==> src/rtl/lib_arbiter_pkg.sv <==
// Shared constants and types for the pixel-array readout path.
// Holds default array geometry, the encoder FSM states and the address-event record.
package lib_arbiter_pkg;

    localparam int unsigned ROWS  = 8;
    localparam int unsigned COLS  = 8;
    localparam int unsigned TS_W  = 16;
    localparam int unsigned ROW_W = $clog2(ROWS);
    localparam int unsigned COL_W = $clog2(COLS);

    typedef enum logic [1:0] {
        ST_IDLE = 2'd0,
        ST_EMIT = 2'd1,
        ST_ACK  = 2'd2
    } aer_state_e;

    typedef struct packed {
        logic [ROW_W-1:0] row;
        logic [COL_W-1:0] col;
        logic [TS_W-1:0]  ts;
    } aer_evt_t;

endpackage

==> src/rtl/aer_row_event_encoder_lsb.sv <==
// Combinational lowest-set-bit encoder: index of the lowest set bit plus an any-set flag.
module lsb_onehot_encoder #(
    parameter  int unsigned N     = 8,
    localparam int unsigned IDX_W = (N > 1) ? $clog2(N) : 1
) (
    input  logic [N-1:0]     vec_i,
    output logic [IDX_W-1:0] idx_o,
    output logic             any_o
);

    logic found;

    always_comb begin
        idx_o = '0;
        found = 1'b0;
        for (int unsigned i = 0; i < N; i++) begin
            if (vec_i[i] && !found) begin
                idx_o = IDX_W'(i);
                found = 1'b1;
            end
        end
        any_o = found;
    end

endmodule

==> src/rtl/aer_row_event_encoder.sv <==
// Captures the granted row's column events and serializes them as (row, col, ts)
// address-events on a valid/ready port, then pulses a one-hot row acknowledge.
module aer_row_event_encoder #(
    parameter  int unsigned ROWS  = lib_arbiter_pkg::ROWS,
    parameter  int unsigned COLS  = lib_arbiter_pkg::COLS,
    parameter  int unsigned TS_W  = lib_arbiter_pkg::TS_W,
    localparam int unsigned ROW_W = $clog2(ROWS),
    localparam int unsigned COL_W = $clog2(COLS)
) (
    input  logic             clk_i,
    input  logic             reset_n_i,
    input  logic [ROWS-1:0]  row_gnt_i,
    input  logic [COLS-1:0]  col_evt_i,
    output logic [ROWS-1:0]  row_ack_o,
    output logic             evt_valid_o,
    input  logic             evt_ready_i,
    output logic [ROW_W-1:0] evt_row_o,
    output logic [COL_W-1:0] evt_col_o,
    output logic [TS_W-1:0]  evt_ts_o,
    output logic             busy_o,
    output logic             proto_err_o
);

    import lib_arbiter_pkg::*;

    aer_state_e       state_q, state_d;
    logic [TS_W-1:0]  ts_cnt_q, ts_cnt_d;
    logic [TS_W-1:0]  ts_q, ts_d;
    logic [ROW_W-1:0] row_q, row_d;
    logic [COLS-1:0]  col_mask_q, col_mask_d;
    logic             evt_valid_q, evt_valid_d;
    logic [COL_W-1:0] evt_col_q, evt_col_d;
    logic [ROWS-1:0]  row_ack_q, row_ack_d;
    logic             busy_q, busy_d;
    logic             proto_err_q, proto_err_d;

    logic [ROW_W-1:0] gnt_idx;
    logic             gnt_any;
    logic [COL_W-1:0] next_col;
    logic             next_any;
    logic             hs;
    logic             gnt_multi;

    lsb_onehot_encoder #(.N(ROWS)) u_row_enc (
        .vec_i (row_gnt_i),
        .idx_o (gnt_idx),
        .any_o (gnt_any)
    );

    // Outputs are registered, so the column encoder looks at the mask as it will
    // be after this edge; evt_col then names the lowest pending bit in step with the mask.
    lsb_onehot_encoder #(.N(COLS)) u_col_enc (
        .vec_i (col_mask_d),
        .idx_o (next_col),
        .any_o (next_any)
    );

    assign hs        = evt_valid_q & evt_ready_i;
    assign gnt_multi = |(row_gnt_i & (row_gnt_i - ROWS'(1)));

    always_comb begin
        col_mask_d = col_mask_q;
        unique case (state_q)
            ST_IDLE: if (gnt_any) col_mask_d = col_evt_i;
            ST_EMIT: if (hs) col_mask_d = col_mask_q & ~(COLS'(1) << evt_col_q);
            ST_ACK:  col_mask_d = '0;
            default: col_mask_d = '0;
        endcase
    end

    always_comb begin
        state_d     = state_q;
        ts_cnt_d    = ts_cnt_q + TS_W'(1);
        ts_d        = ts_q;
        row_d       = row_q;
        evt_valid_d = evt_valid_q;
        evt_col_d   = evt_col_q;
        row_ack_d   = '0;
        proto_err_d = proto_err_q;

        unique case (state_q)
            ST_IDLE: begin
                if (gnt_any) begin
                    row_d       = gnt_idx;
                    ts_d        = ts_cnt_q;
                    proto_err_d = proto_err_q | gnt_multi;
                    if (next_any) begin
                        state_d     = ST_EMIT;
                        evt_valid_d = 1'b1;
                        evt_col_d   = next_col;
                    end else begin
                        state_d   = ST_ACK;
                        row_ack_d = ROWS'(1) << gnt_idx;
                    end
                end
            end
            ST_EMIT: begin
                if (hs) begin
                    if (next_any) begin
                        evt_col_d = next_col;
                    end else begin
                        state_d     = ST_ACK;
                        evt_valid_d = 1'b0;
                        row_ack_d   = ROWS'(1) << row_q;
                    end
                end
            end
            ST_ACK: begin
                state_d = ST_IDLE;
            end
            default: begin
                state_d     = ST_IDLE;
                evt_valid_d = 1'b0;
            end
        endcase

        busy_d = (state_d != ST_IDLE);
    end

    always_ff @(posedge clk_i) begin
        if (!reset_n_i) begin
            state_q     <= ST_IDLE;
            ts_cnt_q    <= '0;
            ts_q        <= '0;
            row_q       <= '0;
            col_mask_q  <= '0;
            evt_valid_q <= 1'b0;
            evt_col_q   <= '0;
            row_ack_q   <= '0;
            busy_q      <= 1'b0;
            proto_err_q <= 1'b0;
        end else begin
            state_q     <= state_d;
            ts_cnt_q    <= ts_cnt_d;
            ts_q        <= ts_d;
            row_q       <= row_d;
            col_mask_q  <= col_mask_d;
            evt_valid_q <= evt_valid_d;
            evt_col_q   <= evt_col_d;
            row_ack_q   <= row_ack_d;
            busy_q      <= busy_d;
            proto_err_q <= proto_err_d;
        end
    end

    assign row_ack_o   = row_ack_q;
    assign evt_valid_o = evt_valid_q;
    assign evt_row_o   = row_q;
    assign evt_col_o   = evt_col_q;
    assign evt_ts_o    = ts_q;
    assign busy_o      = busy_q;
    assign proto_err_o = proto_err_q;

endmodule

==> config.mk <==
export PLATFORM = asap7
export DESIGN_NAME = aer_row_event_encoder
export DESIGN_NICKNAME = d
export VERILOG_FILES = /design/src/rtl/lib_arbiter_pkg.sv /design/src/rtl/aer_row_event_encoder_lsb.sv /design/src/rtl/aer_row_event_encoder.sv
export SDC_FILE = /design/constraint.sdc
export NUM_CORES = 1
export LEC_CHECK = 0
export BUFFER_PORTS_ARGS = -buffer_cell BUFx4_ASAP7_75t_R
export CORE_UTILIZATION = 30
export CORNER = WC
export CTS_CLUSTER_DIAMETER = 40
export DETAILED_ROUTE_END_ITERATION = 7
export HOLD_SLACK_MARGIN = 12.0
export SLEW_MARGIN = 20
export SYNTH_ARGS = -nofsm -noshare
export SYNTH_HDL_FRONTEND = slang
export SYNTH_SLANG_ARGS = --single-unit
==> constraint.sdc <==
# times in ps, capacitances in fF
create_clock -name clk_i -period 730 [get_ports clk_i]
set_input_delay 36.5 -clock clk_i [delete_from_list [all_inputs] [get_ports clk_i]]
set_output_delay 36.5 -clock clk_i [all_outputs]
set_load 1 [all_outputs]
==> asap7_excerpts/config.mk <==
# From asap7/config.mk (excerpt)
# The design's config.mk overrides what is set with ?=.
export DONT_USE_CELLS          = *x1p*_ASAP7* *xp*_ASAP7*
export DONT_USE_CELLS          += SDF* ICG*
export IO_PLACER_H             ?= M4
export IO_PLACER_V             ?= M5
export MIN_ROUTING_LAYER       ?= M2
export MIN_CLK_ROUTING_LAYER   ?= M4
export MAX_ROUTING_LAYER       ?= M7
==> asap7_excerpts/tech.lef <==
# From asap7/lef/asap7_tech_1x_201209.lef (excerpt)
LAYER M2
  TYPE ROUTING ;
  DIRECTION HORIZONTAL ;
  WIDTH 0.018 ;
  PITCH 0.045 0.036 ;
END M2
LAYER M3
  TYPE ROUTING ;
  DIRECTION VERTICAL ;
  PITCH 0.036 ;
  WIDTH 0.018 ;
END M3
LAYER M4
  TYPE ROUTING ;
  DIRECTION HORIZONTAL ;
  PITCH 0.048 ;
  WIDTH 0.024 ;
END M4
LAYER M5
  TYPE ROUTING ;
  DIRECTION VERTICAL ;
  PITCH 0.048 ;
  WIDTH 0.024 ;
END M5
LAYER M6
  TYPE ROUTING ;
  DIRECTION HORIZONTAL ;
  PITCH 0.064 ;
  WIDTH 0.032 ;
END M6
LAYER M7
  TYPE ROUTING ;
  DIRECTION VERTICAL ;
  PITCH 0.064 ;
  WIDTH 0.032 ;
  TYPE ROUTING ;
  DIRECTION VERTICAL ;
END M7
# From asap7/lef/asap7sc7p5t_28_R_1x_220121a.lef (excerpt)
SITE asap7sc7p5t
  CLASS CORE ;
  SIZE 0.054 BY 0.270 ;
END asap7sc7p5t
==> asap7_excerpts/setRC.tcl <==
# From asap7/setRC.tcl (excerpt)
# Resistance in kohm and capacitance in fF, per um of wire. Final timing uses extracted values instead.
set_layer_rc -layer M2 -resistance 4.62311E-02 -capacitance 1.84542E-01
set_layer_rc -layer M3 -resistance 3.63251E-02 -capacitance 1.53955E-01
set_layer_rc -layer M4 -resistance 2.03083E-02 -capacitance 1.89434E-01
set_layer_rc -layer M5 -resistance 1.93005E-02 -capacitance 1.71593E-01
set_layer_rc -layer M6 -resistance 1.18619E-02 -capacitance 1.76146E-01
set_layer_rc -layer M7 -resistance 1.25311E-02 -capacitance 1.47030E-01
set_wire_rc -signal -resistance 3.23151E-02 -capacitance 1.73323E-01
set_wire_rc -clock -resistance 5.13971E-02 -capacitance 1.44549E-01
==> asap7_excerpts/cells.lib <==
/* Excerpt of the cell library that the flow read, with its values unchanged. It holds, for a
   selection of cell families, the type with the most total area after synthesis of run 1. Some
   cells of the worst setup path after synthesis of run 1 are included. Some of that path's arcs
   have their delay table, with only the index points near the path's slews and loads. Of an arc's
   conditions, only those that set its delay on the path are kept. Units and nominal conditions, the
   same in each file, are given once. Other cells, attributes and tables are omitted. */
/* asap7/lib/NLDM/asap7sc7p5t_INVBUF_RVT_SS_nldm_220122.lib.gz */
library (asap7sc7p5t_INVBUF_RVT_SS_nldm_211120) {
  delay_model : table_lookup;
  capacitive_load_unit (1,ff);
  leakage_power_unit : "1pW";
  time_unit : "1ps";
  voltage_unit : "1V";
  nom_temperature : 100;
  nom_voltage : 0.63;
  operating_conditions (PVT_0P63V_100C) {
    process : 1;
    temperature : 100;
    voltage : 0.63;
  }
  cell (BUFx2_ASAP7_75t_R) {
    area : 0.0729;
    leakage_power () {
      value : 1885.9;
    }
    pin (Y) {
      direction : output;
      function : "A";
    }
    pin (A) {
      direction : input;
      capacitance : 0.5065;
    }
  }
  cell (INVx1_ASAP7_75t_R) {
    area : 0.04374;
    leakage_power () {
      value : 707.158;
    }
    pin (Y) {
      direction : output;
      function : "!A";
    }
    pin (A) {
      direction : input;
      capacitance : 0.578766;
    }
  }
}
/* asap7/lib/NLDM/asap7sc7p5t_OA_RVT_SS_nldm_211120.lib.gz */
library (asap7sc7p5t_OA_RVT_SS_nldm_211120) {
  cell (OA211x2_ASAP7_75t_R) {
    area : 0.11664;
    leakage_power () {
      value : 2244.72;
    }
    pin (Y) {
      direction : output;
      function : "(A1 * B * C) + (A2 * B * C)";
    }
    pin (A1) {
      direction : input;
      capacitance : 0.452518;
    }
    pin (A2) {
      direction : input;
      capacitance : 0.481403;
    }
    pin (B) {
      direction : input;
      capacitance : 0.364942;
    }
    pin (C) {
      direction : input;
      capacitance : 0.375156;
    }
  }
}
/* asap7/lib/NLDM/asap7sc7p5t_SEQ_RVT_SS_nldm_220123.lib */
library (asap7sc7p5t_SEQ_RVT_SS_nldm_220123) {
  lu_table_template (delay_template_7x7) {
    variable_1 : input_net_transition;
    variable_2 : total_output_net_capacitance;
  }
  cell (DFFHQNx1_ASAP7_75t_R) {
    area : 0.2916;
    leakage_power () {
      value : 3148.24;
    }
    pin (QN) {
      direction : output;
      function : "IQN";
      timing () {
        related_pin : "CLK";
        timing_sense : non_unate;
        timing_type : rising_edge;
        cell_fall (delay_template_7x7) {
          index_1 ("5, 10");
          index_2 ("2.88, 5.76");
          values ( \
            "90.3294, 109.369", \
            "92.1511, 111.196" \
          );
        }
      }
    }
    pin (CLK) {
      direction : input;
      capacitance : 0.446638;
    }
    pin (D) {
      direction : input;
      capacitance : 0.524726;
    }
    ff (IQN,IQNN) {
      clocked_on : "CLK";
      next_state : "!D";
    }
  }
}
/* asap7/lib/NLDM/asap7sc7p5t_SIMPLE_RVT_SS_nldm_211120.lib.gz */
library (asap7sc7p5t_SIMPLE_RVT_SS_nldm_211120) {
  lu_table_template (delay_template_7x7_x1) {
    variable_1 : input_net_transition;
    variable_2 : total_output_net_capacitance;
  }
  cell (AND2x2_ASAP7_75t_R) {
    area : 0.08748;
    pin (Y) {
      direction : output;
      function : "(A * B)";
      timing () {
        related_pin : "B";
        timing_sense : positive_unate;
        timing_type : combinational;
        cell_fall (delay_template_7x7_x1) {
          index_1 ("10, 20");
          index_2 ("1.44, 2.88, 5.76");
          values ( \
            "30.1334, 34.8366, 42.7967", \
            "33.7086, 38.4094, 46.3877" \
          );
        }
      }
    }
    pin (A) {
      direction : input;
      capacitance : 0.447496;
    }
    pin (B) {
      direction : input;
      capacitance : 0.490388;
    }
  }
  cell (NAND2x1_ASAP7_75t_R) {
    area : 0.08748;
    leakage_power () {
      value : 1019.9;
    }
    pin (Y) {
      direction : output;
      function : "(!A) + (!B)";
    }
    pin (A) {
      direction : input;
      capacitance : 0.924899;
    }
    pin (B) {
      direction : input;
      capacitance : 0.924444;
    }
  }
  cell (NOR2x1_ASAP7_75t_R) {
    area : 0.08748;
    pin (Y) {
      direction : output;
      function : "(!A * !B)";
      timing () {
        related_pin : "B";
        timing_sense : negative_unate;
        timing_type : combinational;
        cell_rise (delay_template_7x7_x1) {
          index_1 ("10, 20, 40, 80");
          index_2 ("0.72, 1.44, 2.88");
          values ( \
            "13.4956, 18.2622, 27.5688", \
            "16.5138, 21.2471, 30.6211", \
            "20.4932, 26.8619, 36.9603", \
            "25.4163, 33.7926, 47.462" \
          );
        }
      }
    }
    pin (A) {
      direction : input;
      capacitance : 0.940205;
    }
    pin (B) {
      direction : input;
      capacitance : 0.955654;
    }
  }
  cell (OR5x1_ASAP7_75t_R) {
    area : 0.11664;
    pin (Y) {
      direction : output;
      function : "(A) + (B) + (C) + (D) + (E)";
      timing () {
        related_pin : "A";
        timing_sense : positive_unate;
        timing_type : combinational;
        cell_fall (delay_template_7x7_x1) {
          index_1 ("20, 40, 80");
          index_2 ("2.88, 5.76");
          values ( \
            "79.1047, 97.1537", \
            "83.26, 101.309", \
            "93.0257, 111.14" \
          );
        }
      }
      timing () {
        related_pin : "E";
        timing_sense : positive_unate;
        timing_type : combinational;
        cell_fall (delay_template_7x7_x1) {
          index_1 ("20, 40, 80, 160");
          index_2 ("1.44, 2.88");
          values ( \
            "80.7947, 91.9709", \
            "83.8743, 95.0801", \
            "89.0235, 100.183", \
            "95.5176, 107.078" \
          );
        }
      }
    }
    pin (A) {
      direction : input;
      capacitance : 0.483058;
    }
    pin (B) {
      direction : input;
      capacitance : 0.434739;
    }
    pin (C) {
      direction : input;
      capacitance : 0.433194;
    }
    pin (D) {
      direction : input;
      capacitance : 0.434474;
    }
    pin (E) {
      direction : input;
      capacitance : 0.47167;
    }
  }
  cell (XNOR2x2_ASAP7_75t_R) {
    area : 0.16038;
    pin (Y) {
      direction : output;
      function : "(A * B) + (!A * !B)";
      timing () {
        related_pin : "B";
        timing_sense : negative_unate;
        timing_type : combinational;
        when : "!A";
        cell_fall (delay_template_7x7_x1) {
          index_1 ("20, 40");
          index_2 ("1.44, 2.88");
          values ( \
            "55.9515, 61.5495", \
            "61.3654, 66.9726" \
          );
        }
      }
    }
    pin (A) {
      direction : input;
      capacitance : 0.902191;
    }
    pin (B) {
      direction : input;
      capacitance : 0.858791;
    }
  }
}
# Yosys cells after proc, flatten, opt, wreduce, memory -nomap -nowiden

Cells that the tools add are included.

Bits in registers: 59
Output and inout bits: 33
Logic and storage cells: 114

Multiplexer cells: 52
Reduce and logical (&&, ||, !) cells: 35
Add/sub/neg operators: 2
Eq/ne operators: 6
Shift-type cells: 3
Bitwise operators: 6

Operators by type and width:

| operator                                             | count |
|---|---|
| 2-to-1 mux 8 bit                                     | 6 |
| 2-to-1 mux 3 bit                                     | 11 |
| case mux 8 bit (2 select lines)                      | 2 |
| left shift 1 x 3 -> 8 bit (first input constant)     | 3 |
| 2-to-1 mux 1 bit                                     | 22 |
| adder 16 x 1 -> 16 bit (second input constant)       | 1 |
| AND 8 bit                                            | 2 |
| 2-to-1 mux 2 bit                                     | 8 |
| logical AND 1 bit                                    | 14 |
| zero test 1 bit                                      | 14 |
| != test 2 bit (second input constant)                | 4 |
| NOT 8 bit                                            | 1 |
| OR reduction 8 bit                                   | 1 |
| subtractor 8 x 1 -> 8 bit (second input constant)    | 1 |
| case mux 3 bit (2 select lines)                      | 1 |
| AND reduction 5 bit                                  | 1 |
| case mux 2 bit (2 select lines)                      | 1 |
| nonzero test 2 bit                                   | 2 |
| case mux 1 bit (3 select lines)                      | 1 |
| AND reduction 3 bit                                  | 1 |
| equality test 2 x 1 -> 1 bit (second input constant) | 1 |
| equality test 2 bit (second input constant)          | 1 |
| zero test 2 bit                                      | 1 |
| AND reduction 2 bit                                  | 1 |
| other kinds (3)                                      | 3 |

# Depth between registers and ports, before layout

Gate-level depths: netlist of run 1.

Depth in word-level cells: 50
Depth in mapped cells: 9
Gate-level depth less buffers: 7

# Modules after synthesis

Synthesis of run 1 repeated with hierarchy kept, for this count alone.

Cells, all modules: 384
Area, all modules: 45.402 um2

By module, submodules not included:

| module                | instances | cells an instance | sequential area each (um2) | area each (um2) |
|---|---|---|---|---|
| aer_row_event_encoder | 1         | 350               | 17.204                     | 42.486 |
| lsb_onehot_encoder    | 2         | 17                | 0.000                      | 1.458 |

# Worst setup path before layout of run 1

Ideal clock, no wire load.

Kind: flip-flop to flip-flop
Start point: register ts_cnt_q[0]
End point: register ts_cnt_q[15]
Clock period less this slack: 545.5 ps
Required time: 721.3 ps
Setup time: 8.7 ps
Slack: 184.5 ps
Data arrival time: 536.9 ps
Buffers on the path: 0
Cell stages (with the launch flop): 8
Cells stage by stage: DFFHQNx1 > OR5x1 > OR4x1 > OR5x1 > OR3x1 > NOR2x1 > XNOR2x2 > AND2x2

Longest elaborated chain between the ends: 1

Ends and longest elaborated chain:

| what                   | line                         | source |
|---|---|---|
| start, declared        | aer_row_event_encoder.sv:27  | `logic [TS_W-1:0] ts_cnt_q, ts_cnt_d;` |
| start signal, assigned | aer_row_event_encoder.sv:134 | `ts_cnt_q <= ts_cnt_d;` |
| adder 16 x 1 -> 16 bit | aer_row_event_encoder.sv:73  | `ts_cnt_d = ts_cnt_q + TS_W'(1);` |

Every way passes these cells.
A chain may end at the register's enable or synchronous reset.

# Final worst setup path of run 1

Start point: register state_q[0]
End point: register evt_col_q[1], in the netlist evt_col_o[1]

Longest elaborated chain between the ends: 27
Elaborated cells between the ends (all ways): 39
Those cells by class: eq/ne: 3; mux: 19; reduce/logical: 17

Ends and longest elaborated chain:

| what                                                                   | line                                                     | source |
|---|---|---|
| start, declared                                                        | aer_row_event_encoder.sv:26                              | `aer_state_e state_q, state_d;` |
| start signal, assigned                                                 | aer_row_event_encoder.sv:133                             | `state_q <= state_d;` |
| equality test 2 x 1 -> 1 bit / zero test 2 bit (equally long branches) | aer_row_event_encoder.sv:63, aer_row_event_encoder.sv:81 |  |
| case mux 8 bit (2 select lines)                                        | aer_row_event_encoder.sv:63                              | `unique case (state_q)` |
| 2-to-1 mux 1 bit                                                       | aer_row_event_encoder_lsb.sv:17                          | `if (vec_i[i] && !found) begin` |
| zero test 1 bit                                                        | aer_row_event_encoder_lsb.sv:17                          |  |
| logical AND 1 bit                                                      | aer_row_event_encoder_lsb.sv:17                          |  |
| 2-to-1 mux 1 bit                                                       | aer_row_event_encoder_lsb.sv:17                          |  |
| zero test 1 bit                                                        | aer_row_event_encoder_lsb.sv:17                          |  |
| logical AND 1 bit                                                      | aer_row_event_encoder_lsb.sv:17                          |  |
| [11 not listed]                                                        | n/a                                                      |  |
| logical AND 1 bit                                                      | aer_row_event_encoder_lsb.sv:17                          |  |
| 2-to-1 mux 1 bit                                                       | aer_row_event_encoder_lsb.sv:17                          |  |
| zero test 1 bit                                                        | aer_row_event_encoder_lsb.sv:17                          |  |
| logical AND 1 bit                                                      | aer_row_event_encoder_lsb.sv:17                          |  |
| 2-to-1 mux 3 bit / 2-to-1 mux 1 bit (equally long branches)            | aer_row_event_encoder_lsb.sv:17                          |  |
| 2-to-1 mux 3 bit                                                       | aer_row_event_encoder.sv:87, aer_row_event_encoder.sv:99 |  |
| 2-to-1 mux 3 bit, on equally long branches                             | aer_row_event_encoder.sv:98, aer_row_event_encoder.sv:83 |  |
| case mux 3 bit (2 select lines)                                        | aer_row_event_encoder.sv:81                              | `unique case (state_q)` |
| end signal, assigned                                                   | aer_row_event_encoder.sv:139                             | `evt_col_q <= evt_col_d;` |
| end, declared                                                          | aer_row_event_encoder.sv:32                              | `logic [COL_W-1:0] evt_col_q, evt_col_d;` |

Parallel ways exist; a longest one is shown, timed or not. The select of a mux whose other input is x is not followed.

# The excerpt's cells in the synthesized netlist of run 1

Instances and area:

| cell                          | count | total area (um2) |
|---|---|---|
| DFFHQNx1                      | 59    | 17.204 |
| OA211x2                       | 28    | 3.266 |
| BUFx2                         | 37    | 2.697 |
| NAND2x1                       | 28    | 2.449 |
| INVx1                         | 50    | 2.187 |
| OR5x1                         | 10    | 1.166 |
| AND2x2                        | 13    | 1.137 |
| NOR2x1                        | 13    | 1.137 |
| XNOR2x2                       | 1     | 0.160 |
| types not in the excerpt (18) | 119   | 12.364 |
| total                         | 358   | 43.769 |

# Worst setup path after synthesis of run 1, arc by arc

Ideal clock, no wire load.

Kind: flip-flop to flip-flop
Launch clock arrival: 0.0 ps

Arcs:

| cell     | pins      | edges        | input slew (ps) | fanout | load (fF) | arc delay (ps) |
|---|---|---|---|---|---|---|
| DFFHQNx1 | CLK -> QN | rise -> fall | 0.0             | 6      | 4.22      | 97.4 |
| OR5x1    | A -> Y    | fall -> fall | 67.4            | 5      | 3.30      | 92.6 |
| OR4x1    | D -> Y    | fall -> fall | 53.3            | 5      | 3.25      | 83.3 |
| OR5x1    | E -> Y    | fall -> fall | 48.3            | 4      | 2.42      | 92.6 |
| OR3x1    | C -> Y    | fall -> fall | 44.6            | 3      | 2.34      | 61.8 |
| NOR2x1   | B -> Y    | fall -> rise | 35.3            | 2      | 1.35      | 24.8 |
| XNOR2x2  | B -> Y    | rise -> fall | 32.6            | 1      | 0.49      | 55.7 |
| AND2x2   | B -> Y    | fall -> fall | 14.4            | 1      | 0.52      | 28.7 |

Data arrival time: 536.9 ps
Required time: 721.3 ps
Slack: 184.5 ps

==> flow_summary.ini, run 1 <==
[detailed_routing]
drt_pre_antenna_iters = 4
viasPerCell = 6.61
dr_wl_m3_um = 399
drtIter0Drc = 49
wl_m4_um = 75
wl_m2_um = 341
ant_nets = 0
vias = 3147
wl_um = 849
wire_per_inst_um = 1.78
top_layer = M5
drc = 0

[finish]
fin_cells = 476
final_nets = 403
drive_gt1_share_pct = 35.1
most-common-layout-cells = BUFx4 (60), DFFHQNx1 (59), INVx1 (50)
antenna_cells = 0
final_common_cell = BUFx4
fill_cells = 685
area_growth_pct = 15.8

[clock_tree]
htree_levels = 3
cts_max_path_buffers = 2
cts_made_buffers = 9
cts_tree = built
hold_buffers = 0
cts_resized = 0
clock_sinks = 59
path_clk_slew_ps = 30
insertion_delay_ps = 90
postCtsSetupBuffers = 0
cts_root_buf = BUFx4

[sta]
fmax_mhz = 1660
slew_viol_final = 0
tightest_slew_ps = 176
final.min_clock_period_ps = 604
relSlewSlack_pct = 44.9
fin_crit_sh_pct = 82.7
rsz0062_at_grt = no
tns_ps = 0
clock_skew_ps = 6.08
hold_viol_final = 0
finalSetupViolations = 0

[power_and_ir_drop]
p_per_area_mw_per_mm2 = 3470
leakage_nw = 622
vdd_drop_max_uv = 934

[die]
die_w_um = 14.1
num_rows = 44
coreArea_um2 = 143
start_util_pct = 30.6
ios = 52
die_h_um = 14.1
die_area_um2 = 198

[yosys]
ys_types = 27
syn_area_um2 = 43.8
yosys_register_bits = 59
avgSynthCellArea_um2 = 0.122
yosys_warnings = 1
synth_cells = 358
ys_seq_area_share_pct = 39.3
syn_nets = 377

[setup_path]
reg2reg_depth = 7
startpoint = state_q[0]
crit_arrival_ps = 671
r2r_end = evt_col_o[1]
ff2ff_setup_slack_ps = 126
cp-end-kind = flop
worstReg2RegStart = state_q[0]
critical_path_class = reg -> reg
critPathMaxFanout = 15
cp-start-kind = flop
required_ps = 798

[placement]
dp.cells = 461
io_buffers = 51
place.gp.congestion = 0.548
hpwl_um = 624

[hold_path]
whs_path_depth = 3
holdCritStartpoint = row_gnt_i[0]
whs_endpoint = row_ack_o[0]
worstHoldPathType = in -> reg

[global_routing]
grt_max_degree = 50
grt-ovfl-total = 0
grt_pass1_wl_mm = 1.37
grt_pass1_vias = 2971
grt_usage_pct = 5.42

[job]
drv_cap = 0

[status]
status = complete, no violations
-- per-layer routing --
metal  track usage [%]  up-vias
M3                10.3      182
M6                   0        0
M2                11.6     1644
M7                   0        -
M1                   -     1284
M5                2.11        0
M4                2.57       37
-- worst max path at each step --
stage                              end  slack, ps  cells past startpoint
after floorplan           ts_cnt_q[15]        184                      7
final                     evt_col_o[1]        126                      7
after global routing      evt_col_o[1]        111                      7
after detailed placement  evt_col_o[1]        133                      7
after global placement    evt_col_o[1]        139                      7
after CTS                 evt_col_o[1]        133                      7
-- synthesized netlist by cell type --
cell	count	area, µm²
NAND3x1	1	0.160
AO21x1	10	0.875
NOR2x1	13	1.14
MAJx2	1	0.131
AOI21x1	5	0.583
BUFx2	37	2.70
XNOR2x2	1	0.160
AOI211x1	1	0.175
OAI21x1	13	1.52
NAND2x1	28	2.45
BUFx3	1	0.0875
DFFHQNx1	59	17.2
OA21x2	10	1.02
AND3x1	21	1.84
OR5x1	10	1.17
OR2x2	8	0.700
AO32x1	9	1.05
OA33x2	2	0.292
OR4x1	4	0.408
AND3x2	1	0.102
XOR2x2	4	0.642
AND5x1	6	0.700
OR3x1	11	0.962
INVx1	50	2.19
AND2x2	13	1.14
OA211x2	28	3.27
AND4x1	11	1.12
-- critical path: stages, from the launching register on --
cell and delay [ps]:
DFFHQNx1 149, NAND2x1 68, OR5x1 77, OA211x2 62
OA211x2 64, AND3x2 59, OR5x1 81, AOI21x1 20
-- stage by stage --
step / area, µm² / hold slack, ps / power, mW / utilization (%) / setup WS (ps)
3_5_place_dp: 48.9 / 91.1 / 0.118 / 34.2 / 133
6_report: 50.7 / 22.8 / 0.176 / 35.4 / 126
2_1_floorplan: 43.8 / 71.0 / 0.111 / - / 184
4_1_cts: 50.7 / 19.5 / 0.177 / 35.4 / 133
5_1_grt: 50.7 / 14.4 / 0.181 / 35.4 / 111
3_3_place_gp: 48.9 / 89.0 / 0.118 / 34.2 / 139
-- kinds of logic (layout without fill, tap and decap cells) --
kind of cell,count (synthesis),after routing,synth area share [%]
XOR/XNOR,5,5,1.83
flip-flops,59,59,39.3
adder cells (fa/ha/maj),1,1,0.300
AND/OR/NAND/NOR,127,127,27.1
buffers and inverters,88,118,11.4
AO/OA/AOI/OAI,78,78,20.1
-- cell type report --
cell class / count / area (µm²) / share of cell area, %
tap: 88 / 2.57 / 5.06
inverter: 50 / 2.19 / 4.31
timing repair buffer: 53 / 5.35 / 10.6
multi-input combinational: 211 / 21.6 / 42.6
clock buffer: 15 / 1.79 / 3.54
sequential: 59 / 17.2 / 33.9
-- registers in the layout (all words and copies together) (netlist names) --
register     flops
proto_err_o      1
evt_col_o        3
ts_cnt_q        16
col_mask_q       8
evt_valid_o      1
state_q          2
evt_row_o        3
row_ack_o        8
busy_o           1
evt_ts_o        16
-- where the power goes --
part	leakage (nW)	internal, mW	switching (mW)
clock network	31.4	0.0347	0.0255
registers	158	0.0801	0.00315
logic	433	0.0163	0.0154
Power figures use the tool's default switching activity.
==> run 2, diff against run 1 <==
==> constraint.sdc (replaced) <==
# times in ps, capacitances in fF
create_clock -name clk_i -period 520 [get_ports clk_i]
set_input_delay 26 -clock clk_i [delete_from_list [all_inputs] [get_ports clk_i]]
set_output_delay 26 -clock clk_i [all_outputs]
set_load 1 [all_outputs]
==> run 2 against run 1 <==
Net effect: clock power rose by 46%; setup slack got worse by 110 ps; largest cell class unchanged; combinational power rose by 63%; clock skew fell by 0.53 ps; cell count rose by 7.8%; total power rose by 46%; register-to-register slack got worse by 110 ps; worst hold slack got worse by 3.0 ps; clock-buffer cell count fell by 3; sequential power rose by 38%; die area did not move.
==> flow_summary.ini, run 2 (synthesized netlist as in run 1, its figures left out) <==
[setup_path]
r2r_end = evt_col_o[1]
cp-end-kind = flop
reg2reg_depth = 8
critical_path_class = reg -> reg
required_ps = 583
critPathMaxFanout = 5
cp-start-kind = flop
ff2ff_setup_slack_ps = 16
worstReg2RegStart = state_q[1]
crit_arrival_ps = 567

[global_routing]
grt_pass1_vias = 3160
grt-ovfl-total = 0
grt_pass1_wl_mm = 1.45
grt_max_degree = 50
grt_usage_pct = 5.78

[sta]
rsz0062_at_grt = no
relSlewSlack_pct = 45.3
tightest_slew_ps = 175
tns_ps = 0
fin_crit_sh_pct = 96.9
slew_viol_final = 0
fmax_mhz = 1990
final.min_clock_period_ps = 504
whs_ps = 19.8
hold_viol_final = 0
clock_skew_ps = 5.55
finalSetupViolations = 0
setup_ws_ps = 16.3

[finish]
area_growth_pct = 23.3
final_nets = 440
fill_cells = 696
antenna_cells = 0
final_common_cell = BUFx4
drive_gt1_share_pct = 41.6
final_util_pct = 37.7
most-common-layout-cells = BUFx4 (60), DFFHQNx1 (59), INVx1 (48)

[clock_tree]
path_clk_slew_ps = 31
clock_sinks = 59
cts_tree = built
htree_levels = 3
insertion_delay_ps = 90
cts_max_path_buffers = 2
cts_made_buffers = 9
cts_root_buf = BUFx4

[hold_path]
whs_endpoint = ts_cnt_q[9]
worstHoldPathType = in -> reg
whs_path_depth = 2
holdCritStartpoint = reset_n_i

[die]
num_rows = 44
die_w_um = 14.1
die_area_um2 = 198
coreArea_um2 = 143
start_util_pct = 30.6
ios = 52
die_h_um = 14.1

[placement]
place.gp.congestion = 0.567
hpwl_um = 661
io_buffers = 51
place_ws_ps = 0.686

[detailed_routing]
dr_wl_m3_um = 418
ant_nets = 0
wl_m4_um = 66
wire_per_inst_um = 1.75
drt_pre_antenna_iters = 4
wl_um = 898
vias = 3373
wl_m2_um = 373
viasPerCell = 6.58
drtIter0Drc = 59
drc = 0

[power_and_ir_drop]
vdd_drop_max_uv = 1290
power.total_uw = 256
p_per_area_mw_per_mm2 = 4740
leakage_nw = 684

[job]
drv_cap = 0

[status]
status = complete, no violations
## run 2: per-layer routing
metal | up-vias | share of wire, % | GRT usage, %
M4 | 43 | 7.3 | 1.86
M1 | 1358 | - | -
M2 | 1794 | 42 | 12.9
M3 | 178 | 47 | 11.0
M5 | 0 | 4.3 | 2.56
M6 | 0 | 0 | 0
M7 | - | 0 | 0
## run 2: power by group
part	internal, mW	switching (mW)
Clock	0.0489	0.0387
Sequential	0.112	0.00292
Combinational	0.0274	0.0247
## run 2: stage by stage
stage | std cells | cell area (µm²)
detailed placement | 491 | 51.3
finish | 513 | 54.0
global route | 513 | 54.0
floorplan | 358 | 43.8
global placement | 491 | 51.3
CTS | 510 | 53.5
## run 2: layout make-up
class,count,area (µm²),area share (%)
inverters,50,2.22,4.11
clock buffers,12,1.63,3.03
multi-input cells,211,21.7,40.2
repair buffers,90,8.43,15.6
clock inverters,3,0.219,0.405
well taps,88,2.57,4.75
flip-flops and latches,59,17.2,31.9
## run 2: repair_timing
item	4_1_cts	5_1_grt
hold buffers	2	0
resized for setup	0	10
setup endpoints to repair	8	12
endpoints found under the hold margin	2	0
setup buffers	2	4
cloned	0	0
pin swaps	0	2
## run 2: worst max path at each step
stage	from	to	slack, ps	cells past startpoint
2_1_floorplan	ts_cnt_q[0]	ts_cnt_q[15]	-26	7
3_3_place_gp	row_gnt_i[7]	evt_col_o[1]	2	8
3_5_place_dp	row_gnt_i[7]	evt_col_o[1]	0.7	8
4_1_cts	state_q[1]	row_ack_o[2]	1	8
5_1_grt	ts_cnt_q[2]	ts_cnt_q[15]	3	7
6_report	state_q[1]	evt_col_o[1]	16	8
## run 2: critical path, cell delays in order, from the launching register on
cell and delay (ps):
DFFHQNx1 111, BUFx3 49, AND3x1 43, OAI21x1 18
OA211x2 68, OA211x2 60, AND3x2 34, OR5x1 72
AOI21x1 19
==> run 3, diff against run 2 <==
--- a/config.mk
+++ b/config.mk
@@ -10,7 +10,9 @@
 export CORNER = WC
 export CTS_CLUSTER_DIAMETER = 40
 export DETAILED_ROUTE_END_ITERATION = 7
+export GPL_TIMING_DRIVEN = 0
 export HOLD_SLACK_MARGIN = 12.0
+export RECOVER_POWER = 100
 export SLEW_MARGIN = 20
 export SYNTH_ARGS = -nofsm -noshare
 export SYNTH_HDL_FRONTEND = slang
==> run 3 against run 2 <==
Net effect: combinational power grew 2%; first-iteration DRC count grew 19%; via count grew 1.0%; total power grew 1.3%; largest cell class unchanged.
==> flow_summary.ini, run 3 (synthesized netlist as in run 1, its figures left out) <==
[clock_tree]
cts_root_buf = BUFx4
cts_max_path_buffers = 2
htree_levels = 3
cts_made_buffers = 9
clock_sinks = 59
insertion_delay_ps = 89
path_clk_slew_ps = 31
cts_tree = built

[finish]
antenna_cells = 0
final_common_cell = BUFx4
fin_cells = 530
area_growth_pct = 25.8
design_area_um2 = 55.1
final_nets = 456
most-common-layout-cells = BUFx4 (60), DFFHQNx1 (59), INVx1 (50), BUFx2 (50), OA211x2 (28)
drive_gt1_share_pct = 43.2

[setup_path]
cpMostUsedCell = OA211x2
critical_path_class = reg -> reg
worstReg2RegStart = state_q[0]
reg2reg_depth = 9
cp-end-kind = flop
path_cells = BUFx3, BUFx2, AND3x1, OAI21x1, OA211x2, OA211x2, AND3x4, OR5x1, AOI21x1
critPathMaxFanout = 5
ff2ff_setup_slack_ps = 14
crit_arrival_ps = 570
slowest_delay_ps = 85
required_ps = 584
r2r_end = evt_col_o[1]
cp-start-kind = flop
cp_slowest_cell = DFFHQNx1

[job]
drv_cap = 0

[status]
status = complete, no violations

[placement]
dpl_cell_area_um2 = 51.5
dp.cells = 497
place.gp.congestion = 0.547
hpwl_um = 691
io_buffers = 51

[sta]
tightest_slew_ps = 164
fin_crit_sh_pct = 97.3
finalSetupViolations = 0
hold_viol_final = 0
clock_skew_ps = 5.89
whs_ps = 19.1
tns_ps = 0
slew_viol_final = 0
final.min_clock_period_ps = 506
fmax_mhz = 1980
relSlewSlack_pct = 48.9

[global_routing]
grt-ovfl-total = 0
grt_pass1_vias = 3157
grt_max_degree = 11
grt_pass1_wl_mm = 1.47
grt_usage_pct = 5.85

[hold_path]
holdCritStartpoint = row_gnt_i[1]
whs_endpoint = row_ack_o[1]
whs_path_depth = 3
worstHoldPathType = in -> reg

[detailed_routing]
drc = 0
vias = 3408
wl_um = 922
drtIter0Drc = 70
drt_pre_antenna_iters = 3
wire_per_inst_um = 1.74
viasPerCell = 6.43
ant_nets = 0

[die]
die_w_um = 14.1
coreArea_um2 = 143
num_rows = 44
ios = 52
start_util_pct = 30.6
die_area_um2 = 198
die_h_um = 14.1

[power_and_ir_drop]
p_per_area_mw_per_mm2 = 4710
vdd_drop_max_uv = 1450
leakage_nw = 705
[run 3: cell types whose count changed in the layout (fill, tap and decap cells not counted), sizes merged]
cell  change
INV       -1
BUF      +18
[run 3: what timing repair did]
action | 4_1_cts | 5_1_grt
gates resized for setup | 3 | 3
endpoints found under the hold margin | 2 | 0
cloned | 0 | 0
pin swaps | 2 | 6
setup endpoints to repair | 15 | 13
hold buffers | 2 | 0
setup buffers | 9 | 7
[run 3: cell type report]
cell class,instances,area (µm²)
plain buffers,37,2.83
fillers,693,88.0
repair buffers,69,6.55
multi-input cells,211,21.8
inverters,50,2.19
clock inverters,2,0.146
clock buffers,14,1.82
flip-flops and latches,59,17.2
well taps,88,2.57
[run 3: worst max-delay path by stage]
stage	startpoint	endpoint	slack [ps]	depth (start not counted)
6_report	state_q[0]	evt_col_o[1]	14	9
4_1_cts	evt_valid_o	row_ack_o[1]	-5	8
2_1_floorplan	ts_cnt_q[0]	ts_cnt_q[15]	-26	7
3_5_place_dp	ts_cnt_q[0]	ts_cnt_q[15]	-59	7
3_3_place_gp	ts_cnt_q[0]	ts_cnt_q[15]	-54	7
5_1_grt	evt_valid_o	row_ack_o[2]	-0.8	8
[run 3: through the flow]
stage / worst slack (ps) / power (mW) / util (%)
floorplan: -25.5 / 0.155 / -
global placement: -54.1 / 0.170 / 36.0
detailed placement: -59.0 / 0.171 / 36.0
CTS: -4.54 / 0.260 / 38.1
global route: -0.799 / 0.268 / 38.5
finish: 14.2 / 0.259 / 38.5
[run 3: critical path: cells and delay by family (launching register included)]
family                 cells  cell delay, ps
AOI/OAI and AO/OA          4             166
buffers and inverters      2              71
and+or+nand+nor            3             158
DFF                        1              85
[run 3: report_power, final]
group / total, mW / leakage [nW] / internal (mW) / switching (mW)
clock: 0.0898 / 34.4 / 0.0514 / 0.0384
sequential: 0.116 / 158 / 0.112 / 0.00298
combinational: 0.0538 / 513 / 0.0281 / 0.0251
total: 0.259 / 705 / 0.192 / 0.0665
[run 3: per-layer routing]
layer  GRT usage, %  wire [µm]  up-vias
M1                -          -     1391
M2             13.0        368     1801
M3             11.1        441      174
M4             2.19         75       42
M5             2.45         36        0
M6                0          0        0
M7                0          0        -
